[src/rtl/enemy_controller.sv]
// Single-enemy state machine: spawn, per-frame motion, hit/flash handling, kill and escape.
// The enemy type output is named enemy_type because `type` is a reserved word in SystemVerilog.
module enemy_controller #(
    parameter logic [9:0] X_MIN        = 10'd8,
    parameter logic [9:0] X_MAX        = 10'd631,
    parameter logic [9:0] Y_MAX        = 10'd471,
    parameter logic [3:0] FLASH_FRAMES = 4'd4
) (
    input  logic       clk,
    input  logic       rst,
    input  logic       frame_tick,
    input  logic       spawn_req,
    input  logic [1:0] spawn_type,
    input  logic [9:0] spawn_x,
    input  logic [9:0] spawn_y,
    output logic       spawn_ack,
    input  logic       hit,
    output logic [1:0] enemy_type,
    output logic [3:0] health,
    output logic [9:0] x_mid,
    output logic [9:0] y_mid,
    output logic       alive,
    output logic       killed,
    output logic       escaped
);

    typedef enum logic [1:0] {IDLE, ALIVE, FLASH} state_t;

    state_t      state, state_nxt;
    logic        dir_right, dir_nxt;
    logic [3:0]  flash_cnt, flash_nxt;
    logic [1:0]  type_nxt;
    logic [3:0]  health_nxt;
    logic [9:0]  x_nxt, y_nxt;
    logic        ack_nxt, killed_nxt, escaped_nxt;

    logic [1:0]  y_step;
    logic [10:0] y_sum;
    logic [9:0]  y_mv, x_mv;
    logic        dir_mv, escape;

    // Candidate motion for this tick; only committed when frame_tick is high.
    always_comb begin
        case (enemy_type)
            2'd0:    y_step = 2'd3;
            2'd1:    y_step = 2'd2;
            default: y_step = 2'd1;
        endcase
        y_sum = {1'b0, y_mid} + {9'd0, y_step};
        y_mv  = y_sum[10] ? 10'h3FF : y_sum[9:0];
        if (x_mid >= X_MAX) begin
            dir_mv = 1'b0;
            x_mv   = X_MAX - 10'd1;
        end else if (x_mid <= X_MIN) begin
            dir_mv = 1'b1;
            x_mv   = X_MIN + 10'd1;
        end else begin
            dir_mv = dir_right;
            x_mv   = dir_right ? x_mid + 10'd1 : x_mid - 10'd1;
        end
        escape = frame_tick && (y_mv >= Y_MAX);
    end

    always_ff @(posedge clk) begin
        if (rst) state <= IDLE;
        else     state <= state_nxt;
    end

    always_comb begin
        state_nxt = state;
        case (state)
            IDLE:  if (spawn_req && spawn_type != 2'd3) state_nxt = ALIVE;
            ALIVE: begin
                if (escape)   state_nxt = IDLE;
                else if (hit) state_nxt = (health <= 4'd1) ? IDLE : FLASH;
            end
            FLASH: begin
                if (escape)                               state_nxt = IDLE;
                else if (frame_tick && flash_cnt <= 4'd1) state_nxt = ALIVE;
            end
            default: state_nxt = IDLE;
        endcase
    end

    // Next values of every registered output; escape beats a same-cycle hit.
    always_comb begin
        type_nxt    = enemy_type;
        health_nxt  = health;
        x_nxt       = x_mid;
        y_nxt       = y_mid;
        dir_nxt     = dir_right;
        flash_nxt   = flash_cnt;
        ack_nxt     = 1'b0;
        killed_nxt  = 1'b0;
        escaped_nxt = 1'b0;
        if (state == IDLE) begin
            if (spawn_req && spawn_type != 2'd3) begin
                type_nxt  = spawn_type;
                x_nxt     = spawn_x;
                y_nxt     = spawn_y;
                dir_nxt   = 1'b1;
                flash_nxt = 4'd0;
                ack_nxt   = 1'b1;
                case (spawn_type)
                    2'd0:    health_nxt = 4'd1;
                    2'd1:    health_nxt = 4'd3;
                    default: health_nxt = 4'd4;
                endcase
            end
        end else begin
            if (frame_tick) begin
                y_nxt = y_mv;
                if (enemy_type == 2'd1) begin
                    x_nxt   = x_mv;
                    dir_nxt = dir_mv;
                end
            end
            if (escape) begin
                escaped_nxt = 1'b1;
                flash_nxt   = 4'd0;
            end else if (state == ALIVE && hit) begin
                if (health <= 4'd1) begin
                    health_nxt = 4'd0;
                    killed_nxt = 1'b1;
                end else begin
                    health_nxt = health - 4'd1;
                    flash_nxt  = FLASH_FRAMES;
                end
            end else if (state == FLASH && frame_tick) begin
                flash_nxt = (flash_cnt <= 4'd1) ? 4'd0 : flash_cnt - 4'd1;
            end
        end
    end

    always_ff @(posedge clk) begin
        if (rst) begin
            enemy_type <= 2'd0;
            health     <= 4'd0;
            x_mid      <= 10'd0;
            y_mid      <= 10'd0;
            dir_right  <= 1'b1;
            flash_cnt  <= 4'd0;
            alive      <= 1'b0;
            spawn_ack  <= 1'b0;
            killed     <= 1'b0;
            escaped    <= 1'b0;
        end else begin
            enemy_type <= type_nxt;
            health     <= health_nxt;
            x_mid      <= x_nxt;
            y_mid      <= y_nxt;
            dir_right  <= dir_nxt;
            flash_cnt  <= flash_nxt;
            alive      <= (state_nxt != IDLE);
            spawn_ack  <= ack_nxt;
            killed     <= killed_nxt;
            escaped    <= escaped_nxt;
        end
    end

endmodule
[config.mk]
export PLATFORM = ihp-sg13g2
export DESIGN_NAME = enemy_controller
export DESIGN_NICKNAME = d
export VERILOG_FILES = /design/src/rtl/enemy_controller.sv
export SDC_FILE = /design/constraint.sdc
export NUM_CORES = 1
export LEC_CHECK = 0
export ABC_CLOCK_PERIOD_IN_PS = 1370
export BUFFER_PORTS_ARGS = -buffer_cell sg13g2_buf_2
export CAP_MARGIN = 20
export CORE_MARGIN = 24
export CORE_UTILIZATION = 25
export CTS_CLUSTER_DIAMETER = 120
export DETAILED_ROUTE_END_ITERATION = 16
export REMOVE_ABC_BUFFERS = 1
export SLEW_MARGIN = 10
export SYNTH_ARGS = -nofsm -noshare
export SYNTH_HDL_FRONTEND = slang
export SYNTH_SLANG_ARGS = --single-unit
[constraint.sdc]
create_clock -name clk -period 1.37 [get_ports clk]
set_input_delay 0 -clock clk [delete_from_list [all_inputs] [get_ports clk]]
set_output_delay 0 -clock clk [all_outputs]
set_load 0.05 [all_outputs]
==> flow_metrics.py, run 1 <==
metrics = {
    "timing": {
        "period_share": 0.911,
        "setup_violations": 0,
        "hold_ws_ns": 0.0147,
        "relSlewSlack": 0.892,
        "fin_skew_ns": 0.00621,
        "worst_slew_pin_slew_ns": 0.271,
        "fmax_ghz": 0.801,
        "hold_violations": 0,
        "drv_fanout": 0,
        "setup_ws_ns": 0.122,
        "rsz0062_at_grt": "false",
        "drv_slew": 0,
        "finalCriticalPeriod_ns": 1.25,
    },
    "setup_path": {
        "slowest_delay_ns": 0.25,
        "crit_top_cell": "a21oi_1",
        "crit_type": "register to register",
        "cp.required_ns": 1.47,
        "crit_start": "x_mid[3]",
        "crit_buf_inv": 2,
        "critPathSlowestCell": "dfrbpq_1",
        "path_max_fanout": 8,
        "cp_top_family": "compound AO/OA/AOI/OAI gates",
        "worst_r2r_startpoint": "x_mid[3]",
        "start_kind": "register",
        "critPathCaptureType": "register",
        "cp.arrival_ns": 1.35,
        "crit_chain": "inv_1 > a21oi_2 > a221oi_1 > buf_2 > and3_1 > a21oi_1 > a21oi_1",
    },
    "global_route": {
        "grt_max_degree": 9,
        "grt_pass1_wl_um": 18600,
        "track_usage": 0.0485,
        "antenna_found_initial": 0,
        "grt_pass1_vias": 2887,
        "grt_overflow": 0,
    },
    "finish": {
        "fin_nets": 509,
        "layout-drive-gt1-share": 0.155,
        "area_growth_pct": 29.8,
        "postLayoutCoreUtil": 0.334,
        "num_antenna_cells": 0,
        "layout.cells.non_filler": 483,
    },
    "routing": {
        "vias_per_cell": 5.86,
        "first_iter_violations": 129,
        "post_drt_wl_per_cell_um": 24.3,
        "drc": 0,
        "first_pass_iters": 4,
        "ant_nets": 0,
        "vias": 2832,
        "wl_um": 11700,
    },
    "power": {
        "p_leak_nw": 766,
        "powerDensity_nw_per_um2": 470,
        "vdd_drop_max_uv": 6180,
    },
    "floorplan": {
        "fp.dieW_um": 184,
        "initial_utilization": 0.258,
        "die_area_um2": 33800,
        "top_level_ports": 57,
        "die_h_um": 184,
        "rows": 35,
        "core_um2": 17900,
        "nWellTaps": 0,
    },
    "clock_network": {
        "htree_levels": 3,
        "cts-root-buf": "buf_4",
        "cts_sinks": 37,
        "clkSlewWorstSetupHoldPaths_ns": 0.04,
        "cts_buffers": 9,
        "clk_latency_ns": 0.23,
        "clockBufferDepth": 2,
        "cts_tree": "built",
    },
    "min_path": {
        "hold_class": "input port to register",
        "min_from": "spawn_type[0]",
    },
    "placement": {
        "gp_congestion": 0.510,
        "dp_slack_ns": 0.0518,
        "portBuffers": 56,
        "dp_hpwl_um": 9540,
        "dp_cells": 449,
    },
    "synth": {
        "synth.ff_latch_count": 37,
        "yosysWarnings": 1,
        "synthDistinctLibCells": 31,
        "ys_seq_area_frac": 0.393,
        "syn_area_per_cell_um2": 13.9,
        "syn-cell-area_um2": 4610,
        "syn-instance-count": 333,
    },
    "status": {
        "status": "complete, no violations",
    },
    "run": {
        "maxCapViolCount": 0,
    },
}
-- Yosys cell counts --
cell type / n / area, um^2
inv_1: 22 / 120
mux2_1: 2 / 36.3
nor3_1: 15 / 136
xnor2_1: 6 / 87.1
nor2b_1: 2 / 18.1
o21ai_1: 42 / 381
buf_1: 4 / 29.0
nor2_1: 29 / 210
and3_1: 8 / 102
tiehi: 1 / 7.26
nand2b_1: 8 / 72.6
a21oi_2: 2 / 29.0
and2_1: 12 / 109
or3_1: 2 / 25.4
nand2_1: 27 / 196
a22oi_1: 10 / 108
a21o_1: 6 / 76.2
xor2_1: 1 / 14.5
a21oi_1: 31 / 281
nand3_1: 15 / 136
a221oi_1: 18 / 261
buf_2: 7 / 63.5
nor2_2: 2 / 21.8
nand2_2: 1 / 10.9
or2_1: 6 / 54.4
nand4_1: 7 / 76.2
nand3b_1: 1 / 12.7
and4_1: 2 / 29.0
dfrbpq_1: 37 / 1810
nor4_1: 2 / 21.8
buf_4: 5 / 72.6
-- path summary, 6_finish.rpt --
kind / end / slack, ns / cells past startpoint
setup / recovery: x_mid[7] / 0.12 / 7
hold / removal: enemy_type[0] / 0.01 / 3
hold reg to reg: flash_cnt[3] / 0.30 / 2
setup reg to reg: x_mid[7] / 0.12 / 7
-- state kept, by name, summed over array words and instances, names as in the netlist --
| register | cells |
|---|---|
| spawn_ack | 1 |
| killed | 1 |
| x_mid | 10 |
| alive | 1 |
| y_mid | 10 |
| flash_cnt | 4 |
| state | 2 |
| escaped | 1 |
| dir_right | 1 |
| health | 4 |
| enemy_type | 2 |
-- stage by stage --
| step | TNS [ns] | instance area [um^2] | power [mW] |
|---|---|---|---|
| 6_report | 0 | 5990 | 2.81 |
| 3_5_place_dp | 0 | 5510 | 2.28 |
| 5_1_grt | 0 | 5990 | 2.96 |
| 3_3_place_gp | 0 | 5510 | 2.27 |
| 2_1_floorplan | -2.08 | 4710 | 2.04 |
| 4_1_cts | 0 | 5920 | 2.82 |
-- layout make-up --
cell class / count / area (um^2)
multi-input combinational: 257 / 2520
timing repair buffer: 118 / 1120
clock inverter: 3 / 16.3
clock buffer: 9 / 131
sequential: 37 / 1810
inverter: 22 / 120
tie: 37 / 269
fill: 1212 / 11900
-- worst register-to-register path: stages, from the launching register on --
cell and delay (ns):
dfrbpq_1 0.25, inv_1 0.14, a21oi_2 0.11, a221oi_1 0.24
buf_2 0.15, and3_1 0.12, a21oi_1 0.03, a21oi_1 0.07
-- placed cells by master, fill, tap and decap left out, types with 6 or more instances in the layout --
cell,netlist,routed
buf_1,4,41
dlygate4sd3_1,0,17
buf_4,5,9
o21ai_1,42,42
dfrbpq_1,37,37
nand2_1,27,27
nor2_1,29,29
nor3_1,15,15
a21o_1,6,6
and2_1,12,12
a221oi_1,18,18
a21oi_1,31,31
nand2b_1,8,8
buf_2,7,60
inv_1,22,25
tiehi,1,37
and3_1,8,8
a22oi_1,10,10
nand3_1,15,15
nand4_1,7,7
or2_1,6,6
xnor2_1,6,6
-- timing repair --
item	CTS	global route
hold buffers	16	1
gates resized for setup	0	2
endpoints found under the hold margin	15	1
endpoints found under the setup margin	0	16
setup buffers	0	5
-- metal layers --
layer / routed length [um] / vias up / share of wire / track usage
Metal4: 204 / 0 / 0.017 / 0
Metal2: 6170 / 1279 / 0.53 / 0.117
Metal1: - / 1497 / - / -
Metal5: 0 / - / 0 / 0
Metal3: 5370 / 56 / 0.46 / 0.0807
-- logic make-up after synthesis --
group / count (synthesis) / synth area share
compound gates: 109 / 0.247
xor+xnor: 7 / 0.0220
buf+inv: 38 / 0.0618
flops: 37 / 0.393
mux: 2 / 0.00787
other cells: 1 / 0.00157
simple gates: 139 / 0.267
-- where the power goes --
group	switching (mW)	internal [mW]	total [mW]
logic	0.422	0.251	0.673
registers	0.0701	1.56	1.63
clock network	0.267	0.247	0.514
total	0.758	2.06	2.81
(Power assumes the default switching activity.)
==> run 2: changes to the inputs <==
--- a/config.mk
+++ b/config.mk
@@ -5,7 +5,7 @@
 export SDC_FILE = /design/constraint.sdc
 export NUM_CORES = 1
 export LEC_CHECK = 0
-export ABC_CLOCK_PERIOD_IN_PS = 1370
+export ABC_CLOCK_PERIOD_IN_PS = 1400
 export BUFFER_PORTS_ARGS = -buffer_cell sg13g2_buf_2
 export CAP_MARGIN = 20
 export CORE_MARGIN = 24
==> constraint.sdc (replaced) <==
create_clock -name clk -period 1.4 [get_ports clk]
set_input_delay 0 -clock clk [delete_from_list [all_inputs] [get_ports clk]]
set_output_delay 0 -clock clk [all_outputs]
set_load 0.05 [all_outputs]
==> flow_metrics.py, run 2 (synthesized netlist as in run 1, its figures left out) <==
metrics = {
    "status": {
        "status": "complete, no violations",
    },
    "clock_network": {
        "clkSlewWorstSetupHoldPaths_ns": 0.04,
        "clockBufferDepth": 2,
        "cts_sinks": 37,
        "cts_buffers": 9,
        "htree_levels": 3,
        "clk_latency_ns": 0.23,
        "cts-root-buf": "buf_4",
        "cts_tree": "built",
    },
    "routing": {
        "ant_nets": 0,
        "first_pass_iters": 4,
        "drc": 0,
        "post_drt_wl_per_cell_um": 25.2,
        "first_iter_violations": 159,
        "wl_um": 12000,
        "vias_per_cell": 5.84,
        "vias": 2784,
    },
    "setup_path": {
        "cp.arrival_ns": 1.34,
        "slowest_delay_ns": 0.24,
        "critPathSlowestCell": "dfrbpq_1",
        "crit_type": "register to register",
        "crit_chain": "nor2_2 > nand3_1 > buf_1 > nand2_1 > o21ai_1 > a221oi_1",
        "worst_r2r_startpoint": "state[1]",
        "path_max_fanout": 8,
        "cp_top_family": "simple AND/OR/NAND/NOR gates",
        "rr_worst_depth": 6,
        "crit_buf_inv": 1,
        "worst-r2r-setup-slack_ns": 0.14,
        "rr_endpoint": "y_mid[0]",
        "cp.required_ns": 1.48,
        "critPathCaptureType": "register",
        "start_kind": "register",
    },
    "placement": {
        "portBuffers": 56,
        "dp_hpwl_um": 9790,
        "gp_congestion": 0.512,
        "dp_cells": 447,
    },
    "finish": {
        "mostFrequentLayoutCells": "59 x buf_2, 42 x o21ai_1, 37 x dfrbpq_1, 37 x tiehi, 36 x buf_1",
        "area_growth_pct": 28.8,
        "multi_input_area_um2": 2520,
        "num_antenna_cells": 0,
        "top_regs": "x_mid (10), y_mid (10)",
        "fin_nets": 503,
        "layout_commonest_cell": "buf_2",
        "num-fill-cells": 1236,
        "layout-drive-gt1-share": 0.155,
        "seqCellArea_um2": 1810,
        "layout.cells.non_filler": 477,
    },
    "timing": {
        "drv_fanout": 0,
        "rsz0062_at_grt": "false",
        "worst_slew_pin_slew_ns": 0.300,
        "period_share": 0.903,
        "fmax_ghz": 0.791,
        "hold_violations": 0,
        "setup_violations": 0,
        "fin_setup_tns_ns": 0,
        "drv_slew": 0,
        "fin_skew_ns": 0.00673,
        "finalCriticalPeriod_ns": 1.26,
        "relSlewSlack": 0.880,
    },
    "floorplan": {
        "rows": 35,
        "fp.dieW_um": 184,
        "die_area_um2": 33800,
        "top_level_ports": 57,
        "nWellTaps": 0,
        "initial_utilization": 0.258,
        "core_um2": 17900,
        "die_h_um": 184,
    },
    "min_path": {
        "min_path_cells": 3,
        "hold_end": "x_mid[6]",
        "hold_class": "input port to register",
        "min_from": "spawn_x[6]",
    },
    "global_route": {
        "grt_overflow": 0,
        "grt_pass1_wl_um": 18400,
        "track_usage": 0.0485,
        "antenna_found_initial": 0,
        "grt_max_degree": 9,
        "grt_pass1_vias": 2799,
    },
    "power": {
        "vdd_drop_max_uv": 3500,
        "p_leak_nw": 765,
        "powerDensity_nw_per_um2": 465,
    },
    "run": {
        "maxCapViolCount": 0,
    },
}
## run 2: cell count changes in the layout (fill, tap and decap cells not counted)
cell | before | now
buf_1 | 41 | 36
buf_2 | 60 | 59
## run 2: area by class of cell
class | count | area share
repair buffers | 112 | 0.181
clock inverters | 3 | 0.00275
flip-flops and latches | 37 | 0.305
tie cells | 37 | 0.0452
multi-input cells | 257 | 0.424
clock buffers | 9 | 0.0220
inverters | 22 | 0.0202
## run 2: tightest hold or removal path, cell delays in order
cell and delay (ns):
buf_2 0.05, a221oi_1 0.06, nor2_1 0.06
## run 2: worst max path at each step
stage | startpoint | endpoint | slack (ns) | depth (start not counted)
6_report | state[1] | y_mid[0] | 0.14 | 6
5_1_grt | state[1] | y_mid[0] | 0.02 | 6
4_1_cts | x_mid[4] | x_mid[9] | 0.08 | 6
3_5_place_dp | x_mid[4] | x_mid[9] | 0.09 | 6
3_3_place_gp | x_mid[4] | x_mid[9] | 0.17 | 6
2_1_floorplan | state[1] | x_mid[1] | -0.20 | 6
## run 2: timing repair
action	CTS	global route
hold endpoints to repair	14	3
gates resized for setup	0	1
hold buffers	14	3
setup buffers	0	1
endpoints found under the setup margin	0	5
## run 2: metal layers
layer / global-route usage / routed length (um) / vias to the layer above
Metal2: 0.121 / 6370 / 1239
Metal3: 0.0781 / 5370 / 65
Metal4: 0 / 270 / 0
Metal5: 0 / 0 / -
Metal1: - / - / 1480
## run 2: through the flow
step / power, mW / hold WS (ns) / instance area [um^2] / setup slack (ns) / utilization
after global routing: 2.91 / 0.00680 / 5940 / 0.0172 / 0.332
after global placement: 2.22 / 0.209 / 5500 / 0.175 / 0.307
after floorplan: 2.00 / 0.0527 / 4710 / -0.195 / -
after detailed placement: 2.23 / 0.207 / 5500 / 0.0868 / 0.307
after CTS: 2.78 / 0.000123 / 5870 / 0.0777 / 0.328
final: 2.76 / 0.00875 / 5940 / 0.136 / 0.332
## run 2: where the power goes
group / internal [mW] / switching [mW]
Combinational: 0.241 / 0.419
Clock: 0.242 / 0.269
Sequential: 1.52 / 0.0688
==> run 3: changes to the inputs <==
--- a/config.mk
+++ b/config.mk
@@ -5,7 +5,7 @@
 export SDC_FILE = /design/constraint.sdc
 export NUM_CORES = 1
 export LEC_CHECK = 0
-export ABC_CLOCK_PERIOD_IN_PS = 1400
+export ABC_CLOCK_PERIOD_IN_PS = 1500
 export BUFFER_PORTS_ARGS = -buffer_cell sg13g2_buf_2
 export CAP_MARGIN = 20
 export CORE_MARGIN = 24
==> constraint.sdc (replaced) <==
create_clock -name clk -period 1.5 [get_ports clk]
set_input_delay 0 -clock clk [delete_from_list [all_inputs] [get_ports clk]]
set_output_delay 0 -clock clk [all_outputs]
set_load 0.05 [all_outputs]
==> flow_metrics.py, run 3 (synthesized netlist as in run 1, its figures left out) <==
metrics = {
    "timing": {
        "fmax_ghz": 0.736,
        "fin_setup_tns_ns": 0,
        "worst_slew_pin_slew_ns": 0.310,
        "drv_fanout": 0,
        "finalCriticalPeriod_ns": 1.36,
        "setup_ws_ns": 0.142,
        "relSlewSlack": 0.876,
        "fin_skew_ns": 0.00531,
        "hold_violations": 0,
        "rsz0062_at_grt": "false",
        "drv_slew": 0,
        "setup_violations": 0,
        "period_share": 0.905,
    },
    "run": {
        "maxCapViolCount": 0,
    },
    "power": {
        "power.switching_mw": 0.690,
        "p_int_mw": 1.87,
        "vdd_drop_max_uv": 5330,
        "powerDensity_nw_per_um2": 434,
        "p_leak_nw": 766,
        "p_clk_frac": 0.183,
        "seqPwrFrac": 0.580,
        "combPwrFrac": 0.237,
        "p_total_mw": 2.56,
        "swShare": 0.270,
    },
    "finish": {
        "multi_input_area_um2": 2510,
        "fin_nets": 497,
        "mostFrequentLayoutCells": "58 x buf_2, 42 x o21ai_1, 37 x dfrbpq_1, 37 x tiehi, 31 x a21oi_1",
        "top_regs": "x_mid (10), y_mid (10)",
        "num_antenna_cells": 0,
        "seqCellArea_um2": 1810,
        "num-fill-cells": 1236,
        "layout_commonest_cell": "buf_2",
        "postLayoutCoreUtil": 0.330,
        "area_growth_pct": 28.0,
        "fin_area_um2": 5900,
        "layout-drive-gt1-share": 0.153,
    },
    "routing": {
        "ant_nets": 0,
        "drt-metal2-wl_um": 6220,
        "vias": 2848,
        "wl_metal4_um": 465,
        "route.metal3.wl_um": 5230,
        "first_pass_iters": 4,
        "first_iter_violations": 203,
        "wl_um": 11900,
        "drc": 0,
        "vias_per_cell": 6.05,
        "post_drt_wl_per_cell_um": 25.3,
    },
    "clock_network": {
        "cts_tree": "built",
        "ctsResizeCount": 0,
        "cts_buffers": 9,
        "clk_latency_ns": 0.24,
        "htree_levels": 3,
        "clkSlewWorstSetupHoldPaths_ns": 0.04,
        "clockBufferDepth": 2,
        "cts_sinks": 37,
        "cts-root-buf": "buf_4",
    },
    "setup_path": {
        "crit_start": "state[1]",
        "critPathCaptureType": "register",
        "worst_r2r_startpoint": "state[1]",
        "path_max_fanout": 7,
        "cp.required_ns": 1.62,
        "cp.arrival_ns": 1.47,
        "start_kind": "register",
        "crit_type": "register to register",
    },
    "min_path": {
        "min_from": "spawn_x[8]",
        "hold_class": "input port to register",
    },
    "status": {
        "status": "complete, no violations",
    },
    "placement": {
        "gp_congestion": 0.508,
        "dp_slack_ns": 0.125,
        "portBuffers": 56,
        "dp_hpwl_um": 9630,
        "place_area_um2": 5410,
    },
    "global_route": {
        "grt_max_degree": 9,
        "grt_pass1_vias": 2793,
        "grt_pass1_wl_um": 18400,
        "grt_overflow": 0,
        "track_usage": 0.0485,
        "antenna_found_initial": 0,
    },
    "floorplan": {
        "rows": 35,
        "nWellTaps": 0,
        "initial_utilization": 0.258,
        "core_um2": 17900,
        "fp.dieW_um": 184,
        "die_area_um2": 33800,
        "top_level_ports": 57,
        "die_h_um": 184,
    },
}
run 3: cell types whose count changed in the layout (fill, tap and decap cells not counted):
cell	change
buf_1	-7
dlygate4sd3_1	+2
buf_2	-1
nor4_1	+1
nor4_2	-1
run 3: power by group through the flow:
stage	combinational (mW)	clock [mW]	sequential [mW]
finish	0.606	0.468	1.49
global route	0.662	0.534	1.49
CTS	0.596	0.487	1.48
detailed placement	0.565	0	1.50
global placement	0.557	0	1.50
floorplan	0.258	0	1.61
run 3: stage by stage:
step | hold WS (ns) | cells
CTS | 0.000859 | 464
detailed placement | 0.174 | 435
global placement | 0.174 | 435
finish | 0.00942 | 471
floorplan | 0.0527 | 353
global route | 0.0118 | 471
run 3: final timing paths:
path,end,slack [ns],cells past startpoint
worst min-delay path,x_mid[8],0.009,4
worst min register to register,flash_cnt[3],0.31,2
worst max register to register,x_mid[8],0.14,7
worst max-delay path,x_mid[8],0.14,7
run 3: critical path: stages (launching register included):
cell and delay [ns]:
dfrbpq_1 0.23, nor2_2 0.17, buf_1 0.19, nor2_2 0.07
a21oi_1 0.26, nor3_1 0.10, a221oi_1 0.16, nor2_1 0.05
run 3: final cells by class:
type	count	share of cell area
Clock inverter	3	0.00277
Timing Repair Buffer	106	0.177
Clock buffer	9	0.0221
Multi-Input combinational cell	257	0.425
Sequential cell	37	0.307
Inverter	22	0.0203
Tie cell	37	0.0455
run 3: what timing repair did:
item,CTS,global route
endpoints found under the setup margin,0,7
hold buffers,17,2
hold endpoints to repair,16,2
setup buffers,0,5
run 3: per-layer routing:
metal / track usage / part of all wire
Metal2: 0.121 / 0.52
Metal3: 0.0774 / 0.44
Metal4: 0 / 0.039
Metal5: 0 / 0
